==> config.mk <==
export PLATFORM = ihp-sg13g2
export DESIGN_NAME = uart_tx
export DESIGN_NICKNAME = d
export VERILOG_FILES = /design/src/rtl/uart_tx.sv
export SDC_FILE = /design/constraint.sdc
export NUM_CORES = 1
export LEC_CHECK = 0
export BUFFER_PORTS_ARGS = -buffer_cell sg13g2_buf_2
export CORE_UTILIZATION = 55
export DETAILED_ROUTE_END_ITERATION = 10
export MAX_ROUTING_LAYER = Metal4
export PLACE_DENSITY = 0.89
export RECOVER_POWER = 25
export SETUP_SLACK_MARGIN = 0.05
export SLEW_MARGIN = 0
export SYNTH_ARGS = -nofsm -noshare
export SYNTH_HDL_FRONTEND = slang
export SYNTH_SLANG_ARGS = --single-unit
==> constraint.sdc <==
create_clock -name RST_clk -period 1.05 [get_ports RST_clk]
set_input_delay 0.105 -clock RST_clk [delete_from_list [all_inputs] [get_ports RST_clk]]
set_output_delay 0.105 -clock RST_clk [all_outputs]
set_load 0.005 [all_outputs]
==> src/rtl/uart_tx.sv <==
// UART transmitter: 8N1 framing (8E1 when UART_TX_PARITY_EN is defined),
// LSB first, line idle high, one frame per accepted tx_start.
//
// Parameters:
//   CLK_FREQ  input clock frequency in Hz
//   BAUD      line bit rate; CLKS_PER_BIT = CLK_FREQ/BAUD must be >= 2
// Ports:
//   RST_clk       single clock, rising edge
//   RST           synchronous active-high reset
//   tx_start      send request, honoured only while idle
//   tx_data       byte to send, sampled when a request is accepted
//   uart_tx_data  registered serial line output, idle high
//   tx_busy       high while a frame is in progress
//   tx_done       one-cycle pulse in the first idle cycle after a frame
// Build option:
//   UART_TX_PARITY_EN  adds an even-parity bit after data bit 7

module uart_tx #(
    parameter int CLK_FREQ = 50_000_000,
    parameter int BAUD     = 115_200
) (
    input  logic       RST_clk,
    input  logic       RST,
    input  logic       tx_start,
    input  logic [7:0] tx_data,
    output logic       uart_tx_data,
    output logic       tx_busy,
    output logic       tx_done
);

    localparam int CLKS_PER_BIT = CLK_FREQ / BAUD;
    localparam int CW = (CLKS_PER_BIT > 2) ? $clog2(CLKS_PER_BIT) : 1;
    localparam logic [CW-1:0] CNT_MAX = CW'(CLKS_PER_BIT - 1);

`ifdef UART_TX_PARITY_EN
    typedef enum logic [2:0] {
        IDLE   = 3'd0,
        START  = 3'd1,
        DATA   = 3'd2,
        PARITY = 3'd3,
        STOP   = 3'd4
    } state_t;
`else
    typedef enum logic [2:0] {
        IDLE  = 3'd0,
        START = 3'd1,
        DATA  = 3'd2,
        STOP  = 3'd4
    } state_t;
`endif

    state_t        state;
    logic [CW-1:0] baud_cnt;
    logic [2:0]    bit_idx;
    logic [7:0]    shreg;
    logic          bit_end;

    // Last cycle of the current bit period.
    assign bit_end = (baud_cnt == CNT_MAX);

    // The line level for the next bit is registered on the same edge that
    // changes state, so every level lasts exactly CLKS_PER_BIT cycles.
    always_ff @(posedge RST_clk) begin
        if (RST) begin
            state        <= IDLE;
            baud_cnt     <= '0;
            bit_idx      <= '0;
            shreg        <= '0;
            uart_tx_data <= 1'b1;
            tx_busy      <= 1'b0;
            tx_done      <= 1'b0;
        end else begin
            tx_done <= 1'b0;
            unique case (state)
                IDLE: begin
                    baud_cnt <= '0;
                    if (tx_start) begin
                        shreg        <= tx_data;
                        state        <= START;
                        tx_busy      <= 1'b1;
                        uart_tx_data <= 1'b0;
                    end
                end
                START: begin
                    if (bit_end) begin
                        baud_cnt     <= '0;
                        bit_idx      <= '0;
                        state        <= DATA;
                        uart_tx_data <= shreg[0];
                    end else begin
                        baud_cnt <= baud_cnt + 1'b1;
                    end
                end
                DATA: begin
                    if (bit_end) begin
                        baud_cnt <= '0;
                        if (bit_idx == 3'd7) begin
`ifdef UART_TX_PARITY_EN
                            state        <= PARITY;
                            uart_tx_data <= ^shreg;
`else
                            state        <= STOP;
                            uart_tx_data <= 1'b1;
`endif
                        end else begin
                            bit_idx      <= bit_idx + 3'd1;
                            uart_tx_data <= shreg[bit_idx + 3'd1];
                        end
                    end else begin
                        baud_cnt <= baud_cnt + 1'b1;
                    end
                end
`ifdef UART_TX_PARITY_EN
                PARITY: begin
                    if (bit_end) begin
                        baud_cnt     <= '0;
                        state        <= STOP;
                        uart_tx_data <= 1'b1;
                    end else begin
                        baud_cnt <= baud_cnt + 1'b1;
                    end
                end
`endif
                STOP: begin
                    if (bit_end) begin
                        baud_cnt     <= '0;
                        state        <= IDLE;
                        uart_tx_data <= 1'b1;
                        tx_busy      <= 1'b0;
                        tx_done      <= 1'b1;
                    end else begin
                        baud_cnt <= baud_cnt + 1'b1;
                    end
                end
                default: begin
                    baud_cnt     <= '0;
                    state        <= IDLE;
                    uart_tx_data <= 1'b1;
                    tx_busy      <= 1'b0;
                end
            endcase
        end
    end

endmodule

==> results.sh, run 1 <==
export IMPL_fin_cells=227
export IMPL_dr_wl_metal4_um=106
export IMPL_yosys_area_top_type_share=0.489
export IMPL_arrival_ps=1150
export IMPL_cts_buffer_depth=2
export IMPL_maxCapViolCount=0
export IMPL_dieArea_mm2=0.0108
export IMPL_pwr_density_cell_mw_per_mm2=574
export IMPL_ios=14
export IMPL_fin_util=0.717
export IMPL_grt_pass1_vias=1213
export IMPL_taps=0
export IMPL_synth_cell_type_count=34
export IMPL_cpMaxStageDelayCell="dfrbpq_2"
export IMPL_maxSlewViolCount=0
export IMPL_grt_antenna_before_repair=0
export IMPL_synthTopCellsByCount="dfrbpq_1, nand2_1, nor2_1"
export IMPL_dp_hpwl_um=3200
export IMPL_syn_cell_area_mm2=0.00261
export IMPL_dieHeight_um=104
export IMPL_place_congestion=0.602
export IMPL_wl_um=4160
export IMPL_crit_type="register to register"
export IMPL_p_leak_nw=93.2
export IMPL_synthCells=159
export IMPL_portBuffers=13
export IMPL_hold_violations=0
export IMPL_status="finished with violations"
export IMPL_grt_pass1_wl_um=6880
export IMPL_rsz0062_at_grt="yes"
export IMPL_max_freq_ghz=0.919
export IMPL_synth_simple_gate_area_frac=0.271
export IMPL_routedWlPerCell_um=18.3
export IMPL_viasPerCell=5.29
export IMPL_synth_compound_area_frac=0.0988
export IMPL_ys_seq_area_frac=0.489
export IMPL_violations="negative setup slack"
export IMPL_dp_slack_ps=-3.04
export IMPL_dr_pass1_iters=4
export IMPL_setup_ws_ps=-38.5
export IMPL_synth_comb_area_leader="simple AND/OR/NAND/NOR gates"
export IMPL_drive_gt1_frac=0.189
export IMPL_path_delay_family="simple AND/OR/NAND/NOR gates"
export IMPL_clkSinkCount=26
export IMPL_setup_viol=1
export IMPL_ys_warn_count=1
export IMPL_cts_buffers=5
export IMPL_cts_tree="done"
export IMPL_worst_pin_slew_ps=162
export IMPL_muxShareOfSynthArea=0.0285
export IMPL_syn_to_final_growth_pct=20.5
export IMPL_synth_area_leaders="dfrbpq_1, nand2_1, a21oi_1"
export IMPL_synth_seq_cells=26
export IMPL_cts_root_buf="buf_2"
export IMPL_place_inst=208
export IMPL_wl_metal2_um=2430
export IMPL_min_period_ps=1090
export IMPL_syn_avg_cell_area_um2=16.4
export IMPL_cts_htree_levels=2
export IMPL_critPathMaxFanout=7
export IMPL_coreArea_mm2=0.00438
export IMPL_gr_total_overflow=0
export IMPL_synth_xor_area_share=0.0557
export IMPL_dr_total_vias=1201
export IMPL_synth_most_common_cell="dfrbpq_1"
export IMPL_period_share=1.04
export IMPL_max_stage_delay_ps=210
export IMPL_fin_skew_ps=7.06
export IMPL_rows=17
export IMPL_grt_start_max_net_pins=9
export IMPL_worstPathBufferInverterCount=1
export IMPL_hp_class="input port to register"
export IMPL_dr_first_iter_drc_count=98
export IMPL_track_usage=0.0793
export IMPL_synth_largest_area_cell="dfrbpq_1"
export IMPL_hold_slack_ps=58.7
export IMPL_initial_utilization=0.595
export IMPL_worstSetupStartpointType="register"
export IMPL_die_w_um=104
export IMPL_synth_main_ff_cell="dfrbpq_1"
export IMPL_drv_fanout=0
export IMPL_cp_required_ps=1110
export IMPL_insertion_delay_ps=210
export IMPL_antenna_left=0
export IMPL_clk_transition_reported_paths_ps=70
export IMPL_topRoutingLayerUsed="Metal4"
export IMPL_hold_buffers=0
export IMPL_cp_cell_sequence="and2_1 > nand4_1 > buf_4 > o21ai_1 > nand3b_1 > a221oi_1"
export IMPL_ir_drop_mv=6.57
export IMPL_slew_headroom=0.935
export IMPL_metal3WireLength_um=1630
export IMPL_fin_nets=238
export IMPL_end_kind="register"
export IMPL_diodes=0
export IMPL_drc=0
==> cells in the final DEF (no fill, tap or decap) <==
cell type  synthesis  layout
nand3b_1           5       5
and2_2             1       1
a21oi_2            1       2
nor4_1             1       1
nand3_1            7       7
nor3_2             4       5
or2_1              2       2
buf_2              1      19
and2_1             4       4
a221oi_1           2       2
inv_1              7       9
nor2_1            14      14
a21oi_1           13      12
a22oi_1            1       1
nor3_1             4       3
nor4_2             1       1
nand2_1           23      23
nor2b_1            4       4
tiehi              1      26
xnor2_1            5       5
mux2_1             2       2
buf_1              3      27
nand2b_1           2       2
xor2_1             5       5
buf_4              3       3
o21ai_1            8       8
nor2_2             1       1
a21o_1             1       1
dfrbpq_1          26      17
dfrbpq_2           0       9
nor2b_2            1       1
mux4_1             1       1
nand4_1            3       3
inv_2              1       1
==> worst paths after layout <==
check | cells after the start | from | slack, ps | endpoint
worst min register to register | 2 | shreg[3] | 310 | shreg[3]
worst max-delay path | 6 | baud_cnt[8] | -40 | state[2]
worst max register to register | 6 | baud_cnt[8] | -40 | state[2]
worst min-delay path | 3 | tx_data[2] | 60 | shreg[2]
==> power by group <==
part | internal (mW) | switching, mW
Sequential | 1.36 | 0.0133
Clock | 0.101 | 0.197
Combinational | 0.0558 | 0.0729
==> state kept, by name, indices dropped and copies added (netlist names) <==
name / count
baud_cnt: 9
shreg: 8
bit_idx: 3
state: 3
tx_busy: 1
tx_done: 1
uart_tx_data: 1
==> worst reg2reg max path, stage by stage (launching register included) <==
cell and delay [ps]:
dfrbpq_2 210, and2_1 110, nand4_1 130, buf_4 120, o21ai_1 70, nand3b_1 140, a221oi_1 170
==> per-layer routing <==
layer	track usage	vias to the layer above
Metal5	-	-
Metal4	0	0
Metal3	0.0821	30
Metal2	0.155	507
Metal1	-	664
==> through the flow <==
step | area, um2 | setup TNS [ps] | power, mW
after floorplan | 2790 | 0 | 1.47
after global placement | 2960 | 0 | 1.51
after detailed placement | 2960 | -3.04 | 1.52
after CTS | 3090 | -19.6 | 1.81
after global routing | 3140 | -740 | 1.88
final | 3140 | -38.5 | 1.80
==> repair_timing <==
| item | in CTS | in global routing |
|---|---|---|
| setup buffers | 8 | 4 |
| pin swaps | 7 | 7 |
| resized for setup | 10 | 7 |
| setup endpoints to repair | 15 | 24 |
==> cells by family (layout without fill, tap and decap cells) <==
group,count (synthesis),after routing
simple gates,77,77
compound gates,26,26
flops,26,26
buf+inv,16,59
xor+xnor,10,10
mux,3,3
other cells,1,26
==> layout make-up <==
| type | instances | area (um2) |
|---|---|---|
| multi-input cells | 116 | 1200 |
| flip-flops and latches | 26 | 1290 |
| tie cells | 26 | 189 |
| clock inverters | 2 | 10.9 |
| inverters | 8 | 45.4 |
| clock buffers | 5 | 45.4 |
| repair buffers | 44 | 367 |
| fillers | 199 | 1240 |
No activity file was read; power rests on OpenSTA's default activity.
==> run 2, diff against run 1 <==
--- a/config.mk
+++ b/config.mk
@@ -12,7 +12,7 @@
 export PLACE_DENSITY = 0.89
 export RECOVER_POWER = 25
 export SETUP_SLACK_MARGIN = 0.05
-export SLEW_MARGIN = 0
+export SKIP_CTS_REPAIR_TIMING = 1
 export SYNTH_ARGS = -nofsm -noshare
 export SYNTH_HDL_FRONTEND = slang
 export SYNTH_SLANG_ARGS = --single-unit
==> run 2 against run 1 <==
Against the previous run:
- the run still ends with negative setup slack unresolved
- critical path depth increased by 1
- count of clock-buffer cells in the layout did not move
- cell count is 0.88% lower
- hold slack got worse by 1.2 ps
- largest power group unchanged
- wire length up 7.0%
- maximum frequency fell by 4.7%
- sequential power about the same
- global-route usage is 0.068 points lower
- highest routed layer unchanged
- sequential share of layout area decreased by 0.74 points
- design area up 1.8%
==> results.sh, run 2 (synthesis gave the netlist of run 1 again) <==
export IMPL_status="finished with violations"
export IMPL_violations="negative setup slack"
export IMPL_clk_transition_reported_paths_ps=70
export IMPL_dieArea_mm2=0.0108
export IMPL_portBuffers=13
export IMPL_cp_cell_sequence="and2_1 > nand4_1 > buf_4 > buf_1 > nand3b_1 > nor2_1 > mux2_1"
export IMPL_cts_htree_levels=2
export IMPL_critPathLaunch="baud_cnt[0]"
export IMPL_dp_hpwl_um=3200
export IMPL_topRoutingLayerUsed="Metal4"
export IMPL_period_share=1.09
export IMPL_reg_top3="baud_cnt: 9 flops, shreg: 8 flops"
export IMPL_layout_commonest_cell="tiehi"
export IMPL_dr_pass1_iters=4
export IMPL_maxSlewViolCount=0
export IMPL_grt_pass1_wl_um=6840
export IMPL_timing_rr_start="baud_cnt[0]"
export IMPL_arrival_ps=1240
export IMPL_viasPerCell=5.65
export IMPL_p_leak_nw=91.5
export IMPL_diodes=0
export IMPL_worstHoldStart="tx_data[2]"
export IMPL_stdcell_area_mm2=0.00320
export IMPL_cts_buffers=5
export IMPL_dieHeight_um=104
export IMPL_grt_start_max_net_pins=9
export IMPL_hp_class="input port to register"
export IMPL_final_cell_mix="tiehi, buf_1, nand2_1"
export IMPL_die_w_um=104
export IMPL_crit_type="register to register"
export IMPL_critPathMaxFanout=8
export IMPL_fin_nets=236
export IMPL_cts_root_buf="buf_2"
export IMPL_fin_cells=225
export IMPL_path_delay_family="simple AND/OR/NAND/NOR gates"
export IMPL_gr_total_overflow=0
export IMPL_end_kind="register"
export IMPL_drv_fanout=0
export IMPL_dr_wl_metal4_um=280
export IMPL_max_stage_delay_ps=210
export IMPL_insertion_delay_ps=210
export IMPL_clkSinkCount=26
export IMPL_grt_antenna_before_repair=0
export IMPL_cpMaxStageDelayCell="dfrbpq_2"
export IMPL_taps=0
export IMPL_antenna_left=0
export IMPL_rsz0062_at_grt="yes"
export IMPL_worst_pin_slew_ps=163
export IMPL_fin_setup_tns_ps=-275
export IMPL_coreArea_mm2=0.00438
export IMPL_worstSetupStartpointType="register"
export IMPL_fin_skew_ps=4.91
export IMPL_nFillCells=192
export IMPL_maxCapViolCount=0
export IMPL_setup_viol=4
export IMPL_track_usage=0.0786
export IMPL_wl_metal2_um=2440
export IMPL_fin_util=0.731
export IMPL_hold_violations=0
export IMPL_ios=14
export IMPL_dr_first_iter_drc_count=129
export IMPL_cp_required_ps=1140
export IMPL_cts_buffer_depth=2
export IMPL_max_flop_register="baud_cnt"
export IMPL_pwr_density_cell_mw_per_mm2=565
export IMPL_grt_pass1_vias=1193
export IMPL_min_period_ps=1140
export IMPL_cts_tree="done"
export IMPL_rows=17
export IMPL_slew_headroom=0.935
export IMPL_place_congestion=0.602
export IMPL_routedWlPerCell_um=19.8
export IMPL_hold_slack_ps=57.5
export IMPL_postPlaceCellArea_mm2=0.00296
export IMPL_place_inst=208
export IMPL_drc=0
export IMPL_syn_to_final_growth_pct=22.8
export IMPL_ir_drop_mv=5.74
export IMPL_drive_gt1_frac=0.236
export IMPL_initial_utilization=0.595
export IMPL_metal3WireLength_um=1730
export IMPL_largest_register_ffs=9
export IMPL_dr_total_vias=1272
export IMPL_wl_um=4450
export IMPL_max_freq_ghz=0.876
export IMPL_worstPathBufferInverterCount=2
export IMPL_setup_ws_ps=-91.8
[run 2: cell types whose count changed in the layout (fill, tap and decap cells not counted)]
| cell | before | now |
|---|---|---|
| nor2_2 | 1 | 10 |
| buf_4 | 3 | 2 |
| buf_8 | 0 | 3 |
| buf_1 | 27 | 24 |
| nor2_1 | 14 | 5 |
| buf_2 | 19 | 18 |
[run 2: power breakdown]
group / total, mW / switching (mW) / internal, mW
Clock: 0.299 / 0.198 / 0.101
Sequential: 1.38 / 0.0136 / 1.36
Combinational: 0.134 / 0.0755 / 0.0580
Total: 1.81 / 0.287 / 1.52
[run 2: worst min-delay path: stages]
cell and delay (ps):
buf_2 60, nand2_1 30, a21oi_1 50
[run 2: final cells by class]
| type | count | area, um2 | share of cell area |
|---|---|---|---|
| Timing Repair Buffer | 42 | 392 | 0.122 |
| Multi-Input combinational cell | 116 | 1230 | 0.384 |
| Clock buffer | 5 | 45.4 | 0.0142 |
| Tie cell | 26 | 189 | 0.0590 |
| Inverter | 8 | 45.4 | 0.0142 |
| Sequential cell | 26 | 1290 | 0.403 |
| Clock inverter | 2 | 10.9 | 0.00340 |
[run 2: per-stage QoR]
stage,power (mW),worst slack (ps)
floorplan,1.47,80.4
global route,1.88,-216
finish,1.81,-91.8
global placement,1.51,11.2
detailed placement,1.52,-3.04
CTS,1.80,-27.8
[run 2: worst paths after layout]
| kind | endpoint | cells past startpoint | slack (ps) |
|---|---|---|---|
| setup / recovery | bit_idx[2] | 7 | -90 |
| hold / removal | shreg[2] | 3 | 60 |
| setup reg to reg | bit_idx[2] | 7 | -90 |
| hold reg to reg | uart_tx_data | 2 | 310 |
[run 2: metal layers]
layer,track usage,vias up
Metal5,-,-
Metal4,0.00136,0
Metal3,0.0821,69
Metal2,0.151,543
Metal1,-,660
==> run 3, diff against run 2 <==
--- a/config.mk
+++ b/config.mk
@@ -5,7 +5,7 @@
 export SDC_FILE = /design/constraint.sdc
 export NUM_CORES = 1
 export LEC_CHECK = 0
-export BUFFER_PORTS_ARGS = -buffer_cell sg13g2_buf_2
+export BUFFER_PORTS_ARGS = -buffer_cell sg13g2_buf_1
 export CORE_UTILIZATION = 55
 export DETAILED_ROUTE_END_ITERATION = 10
 export MAX_ROUTING_LAYER = Metal4
==> run 3 against run 2 <==
Against the previous run:
- register-to-register slack improved by 90 ps
- sequential power about the same
- clock power up 4%
- die area unchanged
- the run now ends clean
- via count up 0.94%
- first-iteration DRC count shrank 36%
- critical path type unchanged
- global-route usage hardly changed
- count of clock-buffer cells in the layout stayed put
- clock skew grew 0.58 ps
- worst setup slack improved by 94 ps
==> results.sh, run 3 (synthesis gave the netlist of run 1 again) <==
export IMPL_status="finished clean"
export IMPL_final_cell_mix="buf_1, tiehi, nand2_1"
export IMPL_cts_tree="done"
export IMPL_switchingPower_mw=0.299
export IMPL_seqPwrFrac=0.757
export IMPL_coreArea_mm2=0.00438
export IMPL_fin_skew_ps=5.49
export IMPL_dieHeight_um=104
export IMPL_dr_first_iter_drc_count=83
export IMPL_fin_nets=237
export IMPL_postPlaceCellArea_mm2=0.00294
export IMPL_dp_slack_ps=-0.638
export IMPL_cts_buffer_depth=2
export IMPL_hold_slack_ps=48.6
export IMPL_max_freq_ghz=0.955
export IMPL_ir_drop_mv=4.10
export IMPL_grt_pass1_wl_um=6910
export IMPL_cts_buffers=5
export IMPL_worst_pin_slew_ps=172
export IMPL_metal3WireLength_um=1780
export IMPL_portBuffers=13
export IMPL_gr_total_overflow=0
export IMPL_insertion_delay_ps=210
export IMPL_fin_cells=226
export IMPL_clkSinkCount=26
export IMPL_max_stage_delay_ps=220
export IMPL_wl_um=4470
export IMPL_setup_viol=0
export IMPL_hold_violations=0
export IMPL_track_usage=0.0789
export IMPL_wl_metal2_um=2430
export IMPL_grt_start_max_net_pins=9
export IMPL_drc=0
export IMPL_fin_util=0.724
export IMPL_grt_pass1_vias=1249
export IMPL_taps=0
export IMPL_crit_type="register to register"
export IMPL_maxSlewViolCount=0
export IMPL_syn_to_final_growth_pct=21.6
export IMPL_finalPower_mw=1.82
export IMPL_fin_setup_tns_ps=0
export IMPL_arrival_ps=1120
export IMPL_place_inst=207
export IMPL_dr_wl_metal4_um=254
export IMPL_hp_class="input port to register"
export IMPL_nFillCells=193
export IMPL_cts_htree_levels=2
export IMPL_critPathMaxFanout=8
export IMPL_viasPerCell=5.68
export IMPL_period_share=0.998
export IMPL_clkPwrFrac=0.171
export IMPL_initial_utilization=0.595
export IMPL_max_flop_register="baud_cnt"
export IMPL_dr_total_vias=1284
export IMPL_ios=14
export IMPL_pwr_share_comb=0.072
export IMPL_cpMaxStageDelayCell="dfrbpq_2"
export IMPL_p_leak_nw=92.9
export IMPL_maxCapViolCount=0
export IMPL_drv_fanout=0
export IMPL_pwr_density_cell_mw_per_mm2=573
export IMPL_routedWlPerCell_um=19.8
export IMPL_place_congestion=0.585
export IMPL_clk_transition_reported_paths_ps=80
export IMPL_grt_antenna_before_repair=0
export IMPL_end_kind="register"
export IMPL_rsz0062_at_grt="yes"
export IMPL_dr_pass1_iters=4
export IMPL_dp_hpwl_um=3190
export IMPL_worstSetupStartpointType="register"
export IMPL_swShare=0.164
export IMPL_die_w_um=104
export IMPL_rows=17
export IMPL_stdcell_area_mm2=0.00317
export IMPL_reg_top3="baud_cnt: 9 flops, shreg: 8 flops"
export IMPL_cp_cell_sequence="nor3_2 > nand4_1 > buf_4 > a21oi_2 > nand3b_1 > a221oi_1"
export IMPL_cts_root_buf="buf_2"
export IMPL_slew_headroom=0.931
export IMPL_setup_ws_ps=2.49
export IMPL_largest_register_ffs=9
export IMPL_cp_required_ps=1130
export IMPL_min_period_ps=1050
export IMPL_dieArea_mm2=0.0108
export IMPL_topRoutingLayerUsed="Metal4"
export IMPL_intPower_mw=1.52
export IMPL_antenna_left=0
export IMPL_drive_gt1_frac=0.173
export IMPL_diodes=0
export IMPL_layout_commonest_cell="buf_1"
[run 3: power by group through the flow]
stage	logic, mW	registers, mW	clock network (mW)
floorplan	0.0775	1.40	0
global placement	0.109	1.40	0
detailed placement	0.114	1.40	0
CTS	0.114	1.37	0.315
global route	0.148	1.37	0.362
finish	0.131	1.38	0.311
[run 3: path summary, 6_finish.rpt]
path	startpoint	to	slack, ps	cells after the start
max	baud_cnt[1]	state[2]	2	6
min	tx_data[3]	shreg[3]	50	3
max reg2reg	baud_cnt[1]	state[2]	2	6
min reg2reg	shreg[4]	shreg[4]	310	2
[run 3: final cells by class]
class / instances / area [um2] / area share
Clock buffer: 5 / 45.4 / 0.0143
Timing Repair Buffer: 43 / 383 / 0.121
Sequential cell: 26 / 1290 / 0.408
Multi-Input combinational cell: 116 / 1200 / 0.380
Clock inverter: 2 / 10.9 / 0.00343
Inverter: 8 / 45.4 / 0.0143
Tie cell: 26 / 189 / 0.0595
[run 3: per-layer routing]
| metal | up-vias | GRT usage |
|---|---|---|
| Metal1 | 663 | - |
| Metal2 | 568 | 0.151 |
| Metal3 | 53 | 0.0841 |
| Metal4 | 0 | 0 |
| Metal5 | - | - |
[run 3: critical path: cells and delay by family, from the launching register on]
| family | cells | cell delay [ps] |
|---|---|---|
| buf+inv | 1 | 130 |
| simple gates | 3 | 330 |
| compound gates | 2 | 240 |
| flops | 1 | 220 |
